File: src/rtl/uart_tx_arbiter_pkg.sv
// Shared types and helpers for the UART transmit arbiter.
// The package holds the FSM state encoding, the UART byte width and a small
// constant function used to size the shared cycle counter.

package uart_tx_arbiter_pkg;

    // Width of one byte handed to the UART.
    localparam int UART_DATA_W = 8;

    // Frame sequencing states: grant/capture, load strobe, start gap,
    // wait for completion, inter-frame idle gap.
    typedef enum logic [2:0] {
        IDLE  = 3'd0,
        LOAD  = 3'd1,
        START = 3'd2,
        WAIT  = 3'd3,
        GAP   = 3'd4
    } arb_state_e;

    // Largest of three integers, used to size the counter.
    function automatic int maxOf3(input int a, input int b, input int c);
        int m;
        m = a;
        if (b > m) m = b;
        if (c > m) m = c;
        return m;
    endfunction

endpackage

File: src/rtl/uart_tx_arbiter_rr_picker.sv
// Round-robin picker.
// Given the request vector and the index granted last time, returns the first
// requester found searching upward from ptr+1 (wrapping modulo NUM_REQ), so the
// most recently served requester is always considered last.

module rr_picker #(
    parameter int NUM_REQ = 4,
    parameter int IDW     = $clog2(NUM_REQ)
) (
    input  logic [NUM_REQ-1:0] req_i,
    input  logic [IDW-1:0]     ptr_i,
    output logic               valid_o,
    output logic [IDW-1:0]     idx_o
);

    // Scan from the farthest candidate down to the nearest one so that the
    // nearest set bit after the pointer is the assignment that sticks.
    always_comb begin
        valid_o = |req_i;
        idx_o   = '0;
        for (int i = NUM_REQ; i >= 1; i--) begin
            if (req_i[(int'(ptr_i) + i) % NUM_REQ]) begin
                idx_o = IDW'((int'(ptr_i) + i) % NUM_REQ);
            end
        end
    end

endmodule

File: src/rtl/uart_tx_arbiter.sv
// UART transmit arbiter.
// Shares one UART transmitter between NUM_REQ byte producers. A round-robin
// picker chooses a requester, its byte is captured, then the block drives the
// UART load strobe, raises tx_start after a one-cycle low gap, waits for
// data_transmitted (bounded by a timeout) and enforces an idle gap before the
// next frame. All outputs are registered.

module uart_tx_arbiter
    import uart_tx_arbiter_pkg::*;
#(
    parameter int NUM_REQ        = 4,
    parameter int LOAD_CYCLES    = 14,
    parameter int GAP_CYCLES     = 2,
    parameter int TIMEOUT_CYCLES = 4096,
    parameter int IDW            = $clog2(NUM_REQ)
) (
    input  logic                           clk_i,
    input  logic                           rst_ni,
    input  logic [NUM_REQ-1:0]             req_valid_i,
    input  logic [UART_DATA_W*NUM_REQ-1:0] req_data_i,
    output logic [NUM_REQ-1:0]             req_ready_o,
    output logic [UART_DATA_W-1:0]         uart_in_o,
    output logic                           uart_load_o,
    output logic                           uart_tx_start_o,
    input  logic                           uart_data_transmitted_i,
    output logic [IDW-1:0]                 grant_id_o,
    output logic                           busy_o,
    output logic                           frame_done_o,
    output logic                           timeout_err_o
);

    // One counter is shared by LOAD, WAIT and GAP; it is cleared on every
    // state entry and sized so that none of its terminal values can wrap.
    localparam int CNT_W = $clog2(maxOf3(LOAD_CYCLES, GAP_CYCLES, TIMEOUT_CYCLES) + 1);

    arb_state_e             state_q;
    logic [CNT_W-1:0]       cnt_q;
    logic [IDW-1:0]         rrPtr_q;
    logic [NUM_REQ-1:0]     reqReady_q;
    logic [UART_DATA_W-1:0] uartIn_q;
    logic                   uartLoad_q;
    logic                   txStart_q;
    logic [IDW-1:0]         grantId_q;
    logic                   busy_q;
    logic                   frameDone_q;
    logic                   timeoutErr_q;

    logic                   pickValid;
    logic [IDW-1:0]         pickIdx;

    rr_picker #(
        .NUM_REQ (NUM_REQ),
        .IDW     (IDW)
    ) u_picker (
        .req_i   (req_valid_i),
        .ptr_i   (rrPtr_q),
        .valid_o (pickValid),
        .idx_o   (pickIdx)
    );

    // Frame sequencer: grant, load strobe, start edge, completion/timeout, gap.
    always_ff @(posedge clk_i or negedge rst_ni) begin
        if (!rst_ni) begin
            state_q      <= IDLE;
            cnt_q        <= '0;
            rrPtr_q      <= IDW'(NUM_REQ - 1);
            reqReady_q   <= '0;
            uartIn_q     <= '0;
            uartLoad_q   <= 1'b0;
            txStart_q    <= 1'b0;
            grantId_q    <= '0;
            busy_q       <= 1'b0;
            frameDone_q  <= 1'b0;
            timeoutErr_q <= 1'b0;
        end else begin
            reqReady_q   <= '0;
            frameDone_q  <= 1'b0;
            timeoutErr_q <= 1'b0;

            unique case (state_q)
                IDLE: begin
                    if (pickValid) begin
                        uartIn_q   <= req_data_i[int'(pickIdx) * UART_DATA_W +: UART_DATA_W];
                        grantId_q  <= pickIdx;
                        rrPtr_q    <= pickIdx;
                        reqReady_q <= NUM_REQ'(1) << pickIdx;
                        busy_q     <= 1'b1;
                        cnt_q      <= '0;
                        state_q    <= LOAD;
                    end
                end

                // The first LOAD cycle lets uart_in settle; load is then
                // raised for exactly LOAD_CYCLES cycles.
                LOAD: begin
                    if (int'(cnt_q) >= LOAD_CYCLES) begin
                        uartLoad_q <= 1'b0;
                        cnt_q      <= '0;
                        state_q    <= START;
                    end else begin
                        uartLoad_q <= 1'b1;
                        cnt_q      <= cnt_q + CNT_W'(1);
                    end
                end

                // Both strobes low for one cycle so tx_start always rises on
                // entry to WAIT.
                START: begin
                    txStart_q <= 1'b1;
                    cnt_q     <= '0;
                    state_q   <= WAIT;
                end

                // Completion takes priority over a timeout in the same cycle.
                WAIT: begin
                    if (uart_data_transmitted_i) begin
                        frameDone_q <= 1'b1;
                        txStart_q   <= 1'b0;
                        cnt_q       <= '0;
                        state_q     <= GAP;
                    end else if (int'(cnt_q) + 1 >= TIMEOUT_CYCLES) begin
                        timeoutErr_q <= 1'b1;
                        txStart_q    <= 1'b0;
                        cnt_q        <= '0;
                        state_q      <= GAP;
                    end else begin
                        cnt_q <= cnt_q + CNT_W'(1);
                    end
                end

                // The gap only starts counting once the UART has dropped
                // data_transmitted.
                GAP: begin
                    if (uart_data_transmitted_i) begin
                        cnt_q <= '0;
                    end else if (int'(cnt_q) + 1 >= GAP_CYCLES) begin
                        busy_q  <= 1'b0;
                        cnt_q   <= '0;
                        state_q <= IDLE;
                    end else begin
                        cnt_q <= cnt_q + CNT_W'(1);
                    end
                end

                default: begin
                    state_q <= IDLE;
                end
            endcase
        end
    end

    assign req_ready_o     = reqReady_q;
    assign uart_in_o       = uartIn_q;
    assign uart_load_o     = uartLoad_q;
    assign uart_tx_start_o = txStart_q;
    assign grant_id_o      = grantId_q;
    assign busy_o          = busy_q;
    assign frame_done_o    = frameDone_q;
    assign timeout_err_o   = timeoutErr_q;

endmodule
File: config.mk
export PLATFORM = asap7
export DESIGN_NAME = uart_tx_arbiter
export DESIGN_NICKNAME = d
export VERILOG_FILES = /design/src/rtl/uart_tx_arbiter_pkg.sv /design/src/rtl/uart_tx_arbiter_rr_picker.sv /design/src/rtl/uart_tx_arbiter.sv
export SDC_FILE = /design/constraint.sdc
export NUM_CORES = 1
export LEC_CHECK = 0
export BUFFER_PORTS_ARGS = -buffer_cell BUFx3_ASAP7_75t_R
export CORE_MARGIN = 0.5
export CORE_UTILIZATION = 45
export CORNER = TC
export CTS_CLUSTER_DIAMETER = 8
export DETAILED_ROUTE_END_ITERATION = 6
export PLACE_DENSITY_LB_ADDON = 0.3
export SYNTH_ARGS = -nofsm -noshare
export SYNTH_HDL_FRONTEND = slang
export SYNTH_SLANG_ARGS = --single-unit
File: constraint.sdc
# times in ps, capacitances in fF
create_clock -name clk_i -period 385 [get_ports clk_i]
set_input_delay 77 -clock clk_i [delete_from_list [all_inputs] [get_ports clk_i]]
set_output_delay 77 -clock clk_i [all_outputs]
set_load 0.5 [all_outputs]
==> After elaboration in Yosys (flattened, before gate mapping) <==
Index checks and enable logic that the tools add are counted.
{ "totals": {"inputBits": 39, "latchBits": 0, "ram_bits": 0, "mem_count": 0, "reg_bits": 37, "romBits": 0} }
{ "classes": {"n_eq_ne": 9, "order_cmp": 7, "n_mux": 45, "n_bitwise": 4, "multipliers": 0, "shifts": 2, "add_sub_neg": 6, "div_mod_pow": 0, "reduce_logical": 14} }
{ "ops": {"columns": ["op", "count"], "rows": [
  ["two-way mux 13 bit", 6],
  ["case mux 13 bit (5 select lines)", 1],
  ["greater-or-equal comparator 32 x 14 -> 1 bit (second input constant)", 1],
  ["indexed part select 32 x 6 -> 8 bit", 1],
  ["two-way mux 1 bit", 19],
  ["two-way mux 3 bit", 6],
  ["less-than comparator 3 x 4 -> 1 bit (second input constant)", 4],
  ["case mux 3 bit (5 select lines)", 1],
  ["adder 13 x 1 -> 14 bit (second input constant)", 1],
  ["greater-or-equal comparator 14 x 2 -> 1 bit (second input constant)", 1],
  ["adder 13 x 1 -> 13 bit (second input constant)", 1],
  ["greater-or-equal comparator 13 x 4 -> 1 bit (second input constant)", 1],
  ["binary-select mux 1 bit (select 2 bit)", 4],
  ["two-way mux 2 bit", 4],
  ["two-way mux 4 bit", 2],
  ["inequality test 2 bit (second input constant)", 4],
  ["OR reduction 2 bit", 4],
  ["== test 3 x 2 -> 1 bit (second input constant)", 2],
  ["AND reduction 2 bit", 3],
  ["AND reduction 5 bit", 1],
  ["nonzero test 5 bit", 1],
  ["adder 2 x 1 -> 2 bit (second input constant)", 2],
  ["adder 2 bit (second input constant)", 2],
  ["AND 1 bit (first input constant)", 4],
  ["other kinds (9)", 11]
]} }

==> Depth between registers and ports, before layout <==
Gate-level depths: netlist (run 1).
{ "depth": {"depth_word": 13, "depth_mapped": 8, "mapped_depth_nobuf": 6} }

==> By module <==
Synthesis (run 1) repeated with hierarchy kept, for this count alone.
{ "hier_totals": {"cells_unflattened": 268, "hier_area_um2": 34.161} }
{ "by_module_without_submodules": {"columns": ["module", "n_inst", "cells_each", "area_each_um2", "seq_area_each_um2"], "rows": [
  ["uart_tx_arbiter", 1, 252, 32.863, 13.647],
  ["rr_picker", 1, 16, 1.298, 0.000]
]} }

==> Worst setup path after synthesis (run 1) <==
No wires, ideal clock.
{ "synth_path": {"kind": "register -> register", "from": "reg cnt_q[4]", "to": "reg state_q[2]", "stages_incl_launch_ff": 8, "path_buffers": 1, "required_time_ps": 366.2, "slack_ps": 66.2, "t_arrival_ps": 300.0, "synth_period_minus_slack_ps": 318.8, "setup_time_ps": 18.8, "path_cell_list": "DFFASRHQNx1 OR5x1 BUFx3 OR4x1 AO32x2 OR3x1 NAND2x1 OA21x2"} }
{ "synth_between": {"elab_chain_cells": 4} }
{ "synth_lines": {"columns": ["element", "line", "text"], "rows": [
  ["from (decl)", "uart_tx_arbiter.sv:37", "logic [CNT_W-1:0] cnt_q;"],
  ["from (signal assigned)", "uart_tx_arbiter.sv:102", "cnt_q <= cnt_q + CNT_W'(1);"],
  ["from (signal assigned)", "uart_tx_arbiter.sv:127", "cnt_q <= cnt_q + CNT_W'(1);"],
  ["from (signal assigned)", "uart_tx_arbiter.sv:141", "cnt_q <= cnt_q + CNT_W'(1);"],
  ["adder 13 x 1 -> 14 bit", "uart_tx_arbiter.sv:121, uart_tx_arbiter.sv:136", null],
  ["greater-or-equal comparator 32 x 14 -> 1 bit / greater-or-equal comparator 14 x 2 -> 1 bit (equally long branches)", "uart_tx_arbiter.sv:121, uart_tx_arbiter.sv:136", null],
  ["inequality test 3 bit (no line) / inequality test 2 bit (equally long branches)", null, null],
  ["AND reduction 5 bit (no line) *", null, null],
  ["to (signal assigned)", "uart_tx_arbiter.sv:120", "state_q <= GAP;"],
  ["to (signal assigned)", "uart_tx_arbiter.sv:125", "state_q <= GAP;"],
  ["to (signal assigned)", "uart_tx_arbiter.sv:139", "state_q <= IDLE;"],
  ["to (decl)", "uart_tx_arbiter.sv:36", "arb_state_e state_q;"]
]} }
Mark *: on every way between the ends. The rest lies on a longest branch, timed or not.
A chain may end at the register's enable or synchronous reset.

==> Worst setup path in the final report (run 1) <==
{ "layout_path": {"from": "reg cnt_q[1]", "to": "reg state_q[2]"} }
The elaborated chain is that of the path after synthesis.

==> results.py, run 1 <==
metrics = {
    "synthesis": {
        "yosysTopAreaCellShare": 0.4337,
        "ys_warn_count": 1,
        "synth_top_area_cell": "DFFASRHQNx1",
        "yosysSeqAreaShare": 0.4337,
        "ys_ff_latch": 36,
        "yosysUniqueCellTypes": 29,
        "syn_avg_cell_area_um2": 0.1311,
        "synth_area_um2": 31.46,
        "synth_area_leaders": "DFFASRHQNx1 (43%), OR3x1 (6.1%), AO32x1 (5.9%)",
        "synth_cells": 240,
    },
    "global_routing": {
        "grt_max_degree": 37,
        "grt_first_pass_wirelength_mm": 1.017,
        "grt-ovfl-total": 0,
        "grt_pass1_vias": 2320,
        "track_usage": 0.09004,
    },
    "worst_hold_path": {
        "hold_class": "in2async",
    },
    "power": {
        "p_leak_nw": 28.83,
        "total_power_mw": 0.5006,
        "vdd_drop_max_uv": 2859,
        "power_density_nw_per_um2": 12620,
    },
    "placed_design": {
        "port-buffer-count": 57,
        "place_congestion": 0.5442,
        "hpwlAfterDp_um": 457.8,
        "post_dp_cell_area_um2": 38.94,
        "post-place-ws_ps": 62.19,
        "dp.cells": 382,
    },
    "worst_setup_path": {
        "rrSetupSlack_ps": 56,
        "crit_path_end_kind": "flop",
        "start_kind": "flop",
        "cp.arrival_ps": 364,
        "worstSetupPathType": "reg2reg",
        "worstPathRequired_ps": 420,
        "rr_startpoint": "cnt_q[1]$_DFFE_PN0P_",
        "crit_fanout": 7,
        "critPathLaunch": "cnt_q[1]$_DFFE_PN0P_",
    },
    "cts": {
        "clock_path_buffers": 2,
        "tritoncts.num_buffers": 5,
        "cts-htree-levels": 2,
        "cts-root-buf": "BUFx2",
        "cts_resized": 0,
        "cts_tree": "done",
        "postCtsSetupBuffers": 0,
        "clock_latency_ps": 53,
        "cts_sinks": 36,
        "path_clk_slew_ps": 34,
        "ctsHoldBuffers": 0,
    },
    "status": {
        "status": "complete, no violations",
    },
    "sta": {
        "maxSlewViolCount": 0,
        "max_slew.worst_pin.slew_ps": 118.3,
        "final.setup.tns_ps": 0,
        "fin_worst_skew_ps": 5.445,
        "relSlewSlack": 0.6303,
        "fmax_ghz": 3.043,
        "rsz0062_at_grt": "false",
        "hold_violations": 0,
        "period_needed_ps": 328.6,
        "setup_ws_ps": 56.40,
        "setup_violations": 0,
        "period_share": 0.8535,
        "timing.hold.ws_ps": 30.03,
    },
    "floorplan": {
        "die_area_um2": 87.63,
        "num_rows": 30,
        "coreArea_um2": 67.36,
        "die_width_um": 9.361,
        "dieHeight_um": 9.361,
        "initial_core_util": 0.4671,
        "ios": 58,
    },
    "routing": {
        "finalWirelength_um": 611,
        "first_iter_violations": 66,
        "avgRoutedWirePerCell_um": 1.571,
        "num_vias": 2522,
        "ant_nets": 0,
        "drtPass1Iterations": 4,
        "drc": 0,
        "viasPerCell": 6.483,
    },
    "cells_and_area": {
        "final_cell_area_um2": 39.66,
        "diodes": 0,
        "area_delta_synth_final_pct": 26.04,
        "nets": 368,
        "layout-drive-gt1-share": 0.3191,
        "final_util": 0.5887,
        "stdcell_count": 389,
    },
    "flow_run": {
        "drv_cap": 0,
    },
}
[cells by family (layout without fill, tap and decap cells)]
group | after synthesis | in the layout | synth area share
AO/OA/AOI/OAI | 65 | 65 | 0.2252
other | 1 | 36 | 0.001390
buffers and inverters | 51 | 105 | 0.08480
AND/OR/NAND/NOR | 84 | 84 | 0.2396
flip-flops | 36 | 36 | 0.4337
XOR/XNOR | 3 | 3 | 0.01529
[critical path, cell delays in order (launching register included)]
cell         delay (ps)
DFFASRHQNx1          85
OR5x1                57
OR4x1                45
AO32x2               49
OR3x1                37
NAND2x1              12
OA21x2               24
[Yosys cell counts]
cell,count
AOI22x1,1
AO22x1,1
NOR2x1,2
AND5x1,2
BUFx3,1
NAND2x1,10
BUFx6f,1
AND3x1,21
XNOR2x2,2
OAI21x1,7
AND4x1,5
OA21x2,14
OR4x1,2
OR3x1,22
AO32x1,16
XOR2x2,1
DFFASRHQNx1,36
AO32x2,1
INVx1,39
AO221x1,2
TIEHIx1,1
OA211x2,2
AOI221x1,1
OR5x1,1
OR2x2,4
AOI21x1,3
AO21x1,17
AND2x2,15
BUFx2,10
[metal layers]
| metal | vias up | routed length, µm | GRT usage |
|---|---|---|---|
| M3 | 164 | 295 | 0.1746 |
| M6 | 0 | 0 | 0 |
| M1 | 983 | - | - |
| M5 | 0 | 25 | 0.02545 |
| M4 | 39 | 66 | 0.02583 |
| M7 | - | 0 | 0 |
| M2 | 1336 | 224 | 0.2154 |
[power by group]
part / internal [mW] / total (mW) / switching (mW)
Combinational: 0.144 / 0.268 / 0.124
Clock: 0.0306 / 0.0659 / 0.0353
Sequential: 0.139 / 0.167 / 0.0281
[flip-flops by register name, indices dropped and copies added, names as in the netlist]
| name | flops |
|---|---|
| req_ready_o | 4 |
| grant_id_o | 2 |
| frame_done_o | 1 |
| timeout_err_o | 1 |
| uart_tx_start_o | 1 |
| cnt_q | 12 |
| busy_o | 1 |
| rrPtr_q | 2 |
| uart_in_o | 8 |
| state_q | 3 |
| uart_load_o | 1 |
[worst paths after layout]
kind | to | cells past startpoint
max | state_q[2]$_DFFE_PN0P_ | 6
max reg2reg | state_q[2]$_DFFE_PN0P_ | 6
min reg2reg | grant_id_o[0]$_DFFE_PN0P_ | 1
min | cnt_q[2]$_DFFE_PN0P_ | 1
max in group asynchronous | rrPtr_q[1]$_DFFE_PN1P_ | 1
min in group clk_i | frame_done_o$_DFF_PN0_ | 2
[cells in the final DEF, fill, tap and decap left out]
cell type    Yosys  final
AND3x1          21     21
NOR2x1           2      2
AO22x1           1      1
AO32x2           1      1
AO221x1          2      2
OAI21x1          7      7
AOI22x1          1      1
OR2x2            4      4
AND5x1           2      2
XOR2x2           1      1
INVx1           39     39
AO21x1          17     17
OA21x2          14     14
AOI21x1          3      3
TIEHIx1          1     36
AND4x1           5      5
XNOR2x2          2      2
BUFx2           10      5
BUFx8            0      2
AO32x1          16     16
OR4x1            2      2
BUFx3            1     59
AND2x2          15     15
DFFASRHQNx1     36     36
NAND2x1         10     10
OA211x2          2      2
OR5x1            1      1
AOI221x1         1      1
OR3x1           22     22
[layout make-up]
type | instances | area (µm²)
Timing Repair Buffer | 59 | 5.161
Fill cell | 385 | 27.70
Clock buffer | 7 | 0.7144
Tie cell | 36 | 1.575
Tap cell | 60 | 1.750
Sequential cell | 36 | 13.65
Multi-Input combinational cell | 152 | 15.10
Inverter | 39 | 1.706
No activity file was read; power rests on OpenSTA's default activity.
==> run 2: changes to the inputs <==
- MAX_ROUTING_LAYER: unset -> M5
==> run 2 against run 1 <==
  * Sequential share of layout area did not move
  * Via count rose by 0.40%
  * Setup slack gained 0.98 ps
  * First-iteration DRC count fell by 45%
  * Non-clock buffer count stayed put
  * Routed wire length down 2.8%
  * Critical endpoint unchanged
  * Largest cell class unchanged
==> results.py, run 2 (synthesis results as in run 1) <==
metrics = {
    "sta": {
        "fin_worst_skew_ps": 5.374,
        "relSlewSlack": 0.6501,
        "hold_violations": 0,
        "timing.hold.ws_ps": 32.56,
        "fmax_ghz": 3.052,
        "rsz0062_at_grt": "false",
        "final.setup.tns_ps": 0,
        "maxSlewViolCount": 0,
        "setup_violations": 0,
        "period_needed_ps": 327.6,
        "period_share": 0.8510,
        "max_slew.worst_pin.slew_ps": 112.0,
    },
    "routing": {
        "num_vias": 2532,
        "wl_m3_um": 273,
        "avgRoutedWirePerCell_um": 1.527,
        "dr_wl_m4_um": 61,
        "finalWirelength_um": 594,
        "ant_nets": 0,
        "first_iter_violations": 36,
        "wl_m2_um": 227,
        "viasPerCell": 6.509,
        "drtPass1Iterations": 5,
        "drc": 0,
        "highest_layer": "M5",
    },
    "power": {
        "combPwrFrac": 0.536,
        "intPower_mw": 0.3135,
        "p_switching_mw": 0.1868,
        "p_seq_frac": 0.333,
        "vdd_drop_max_uv": 3281,
        "power_density_nw_per_um2": 12620,
        "total_power_mw": 0.5004,
        "pwr-share-clk": 0.132,
        "p_sw_frac": 0.3734,
        "p_leak_nw": 28.83,
    },
    "cts": {
        "cts-htree-levels": 2,
        "ctsHoldBuffers": 0,
        "cts-root-buf": "BUFx2",
        "cts_resized": 0,
        "clock_latency_ps": 52,
        "cts_tree": "done",
        "postCtsSetupBuffers": 0,
        "clock_path_buffers": 2,
        "cts_sinks": 36,
        "path_clk_slew_ps": 32,
        "tritoncts.num_buffers": 5,
    },
    "floorplan": {
        "coreArea_um2": 67.36,
        "die_area_um2": 87.63,
        "initial_core_util": 0.4671,
        "die_width_um": 9.361,
        "ios": 58,
        "dieHeight_um": 9.361,
        "num_rows": 30,
    },
    "worst_setup_path": {
        "rr_startpoint": "cnt_q[3]$_DFFE_PN0P_",
        "worstSetupPathType": "reg2reg",
        "critPathLaunch": "cnt_q[3]$_DFFE_PN0P_",
        "cp.arrival_ps": 362,
        "start_kind": "flop",
        "crit_path_end_kind": "flop",
        "crit_fanout": 7,
        "worstPathRequired_ps": 419,
    },
    "cells_and_area": {
        "register_area_um2": 13.65,
        "nets": 368,
        "largest_reg_flops": 12,
        "layout-drive-gt1-share": 0.3191,
        "regMostFlops": "cnt_q",
        "stdcell_count": 389,
        "area_delta_synth_final_pct": 26.04,
        "n_fill_cell": 380,
        "diodes": 0,
        "layout_commonest_cell": "BUFx3",
        "layout_common_cells": "BUFx3 (59), INVx1 (39), DFFASRHQNx1 (36), TIEHIx1 (36), OR3x1 (22)",
        "multi_input_area_um2": 15.10,
        "final_cell_area_um2": 39.66,
    },
    "global_routing": {
        "grt-ovfl-total": 0,
        "track_usage": 0.1145,
        "grt_pass1_vias": 2274,
        "grt_first_pass_wirelength_mm": 1.002,
        "grt_max_degree": 37,
    },
    "worst_hold_path": {
        "hold_class": "in2async",
    },
    "placed_design": {
        "dp.cells": 382,
        "hpwlAfterDp_um": 453.8,
        "place_congestion": 0.5713,
        "port-buffer-count": 57,
        "post_dp_cell_area_um2": 38.94,
    },
    "status": {
        "status": "complete, no violations",
    },
    "flow_run": {
        "drv_cap": 0,
    },
}
-- run 2: cell counts in the layout (fill, tap and decap cells not counted) --
Identical to the previous run, type by type.
-- run 2: power by group through the flow --
stage | combinational, mW | sequential [mW] | clock [mW]
finish | 0.268 | 0.166 | 0.0659
global route | 0.282 | 0.169 | 0.0695
CTS | 0.268 | 0.167 | 0.0668
detailed placement | 0.268 | 0.170 | 0
global placement | 0.266 | 0.170 | 0
floorplan | 0.221 | 0.160 | 0
-- run 2: path summary, 6_finish.rpt --
path / endpoint / slack (ps) / cells after the start
worst min-delay path: cnt_q[2]$_DFFE_PN0P_ / 33 / 1
max in group asynchronous: rrPtr_q[1]$_DFFE_PN1P_ / 294 / 1
worst max-delay path: state_q[2]$_DFFE_PN0P_ / 57 / 6
worst max register to register: state_q[2]$_DFFE_PN0P_ / 57 / 6
worst min register to register: grant_id_o[0]$_DFFE_PN0P_ / 57 / 1
min in group clk_i: frame_done_o$_DFF_PN0_ / 38 / 2
-- run 2: routing by layer --
metal,GRT usage,vias to the layer above
M4,0.02489,39
M2,0.2210,1328
M3,0.1595,182
M5,0.02937,0
M1,-,983
M6,-,0
M7,-,-
-- run 2: through the flow --
step / worst slack, ps / util
3_5_place_dp: 61.51 / 0.5781
2_1_floorplan: 66.18 / -
4_1_cts: 57.77 / 0.5887
5_1_grt: 48.99 / 0.5887
3_3_place_gp: 67.66 / 0.5781
6_report: 57.38 / 0.5887
-- run 2: cell type report --
class	count	share of cell area
inverter	39	0.04301
multi-input combinational	152	0.3809
sequential	36	0.3441
tie	36	0.03971
timing repair buffer	59	0.1301
tap	60	0.04412
clock buffer	7	0.01801
-- run 2: critical path, cell delays in order, from the launching register on --
cell and delay [ps]:
DFFASRHQNx1 82, OR5x1 59, OR4x1 44, AO32x2 49, OR3x1 37, NAND2x1 12, OA21x2 24
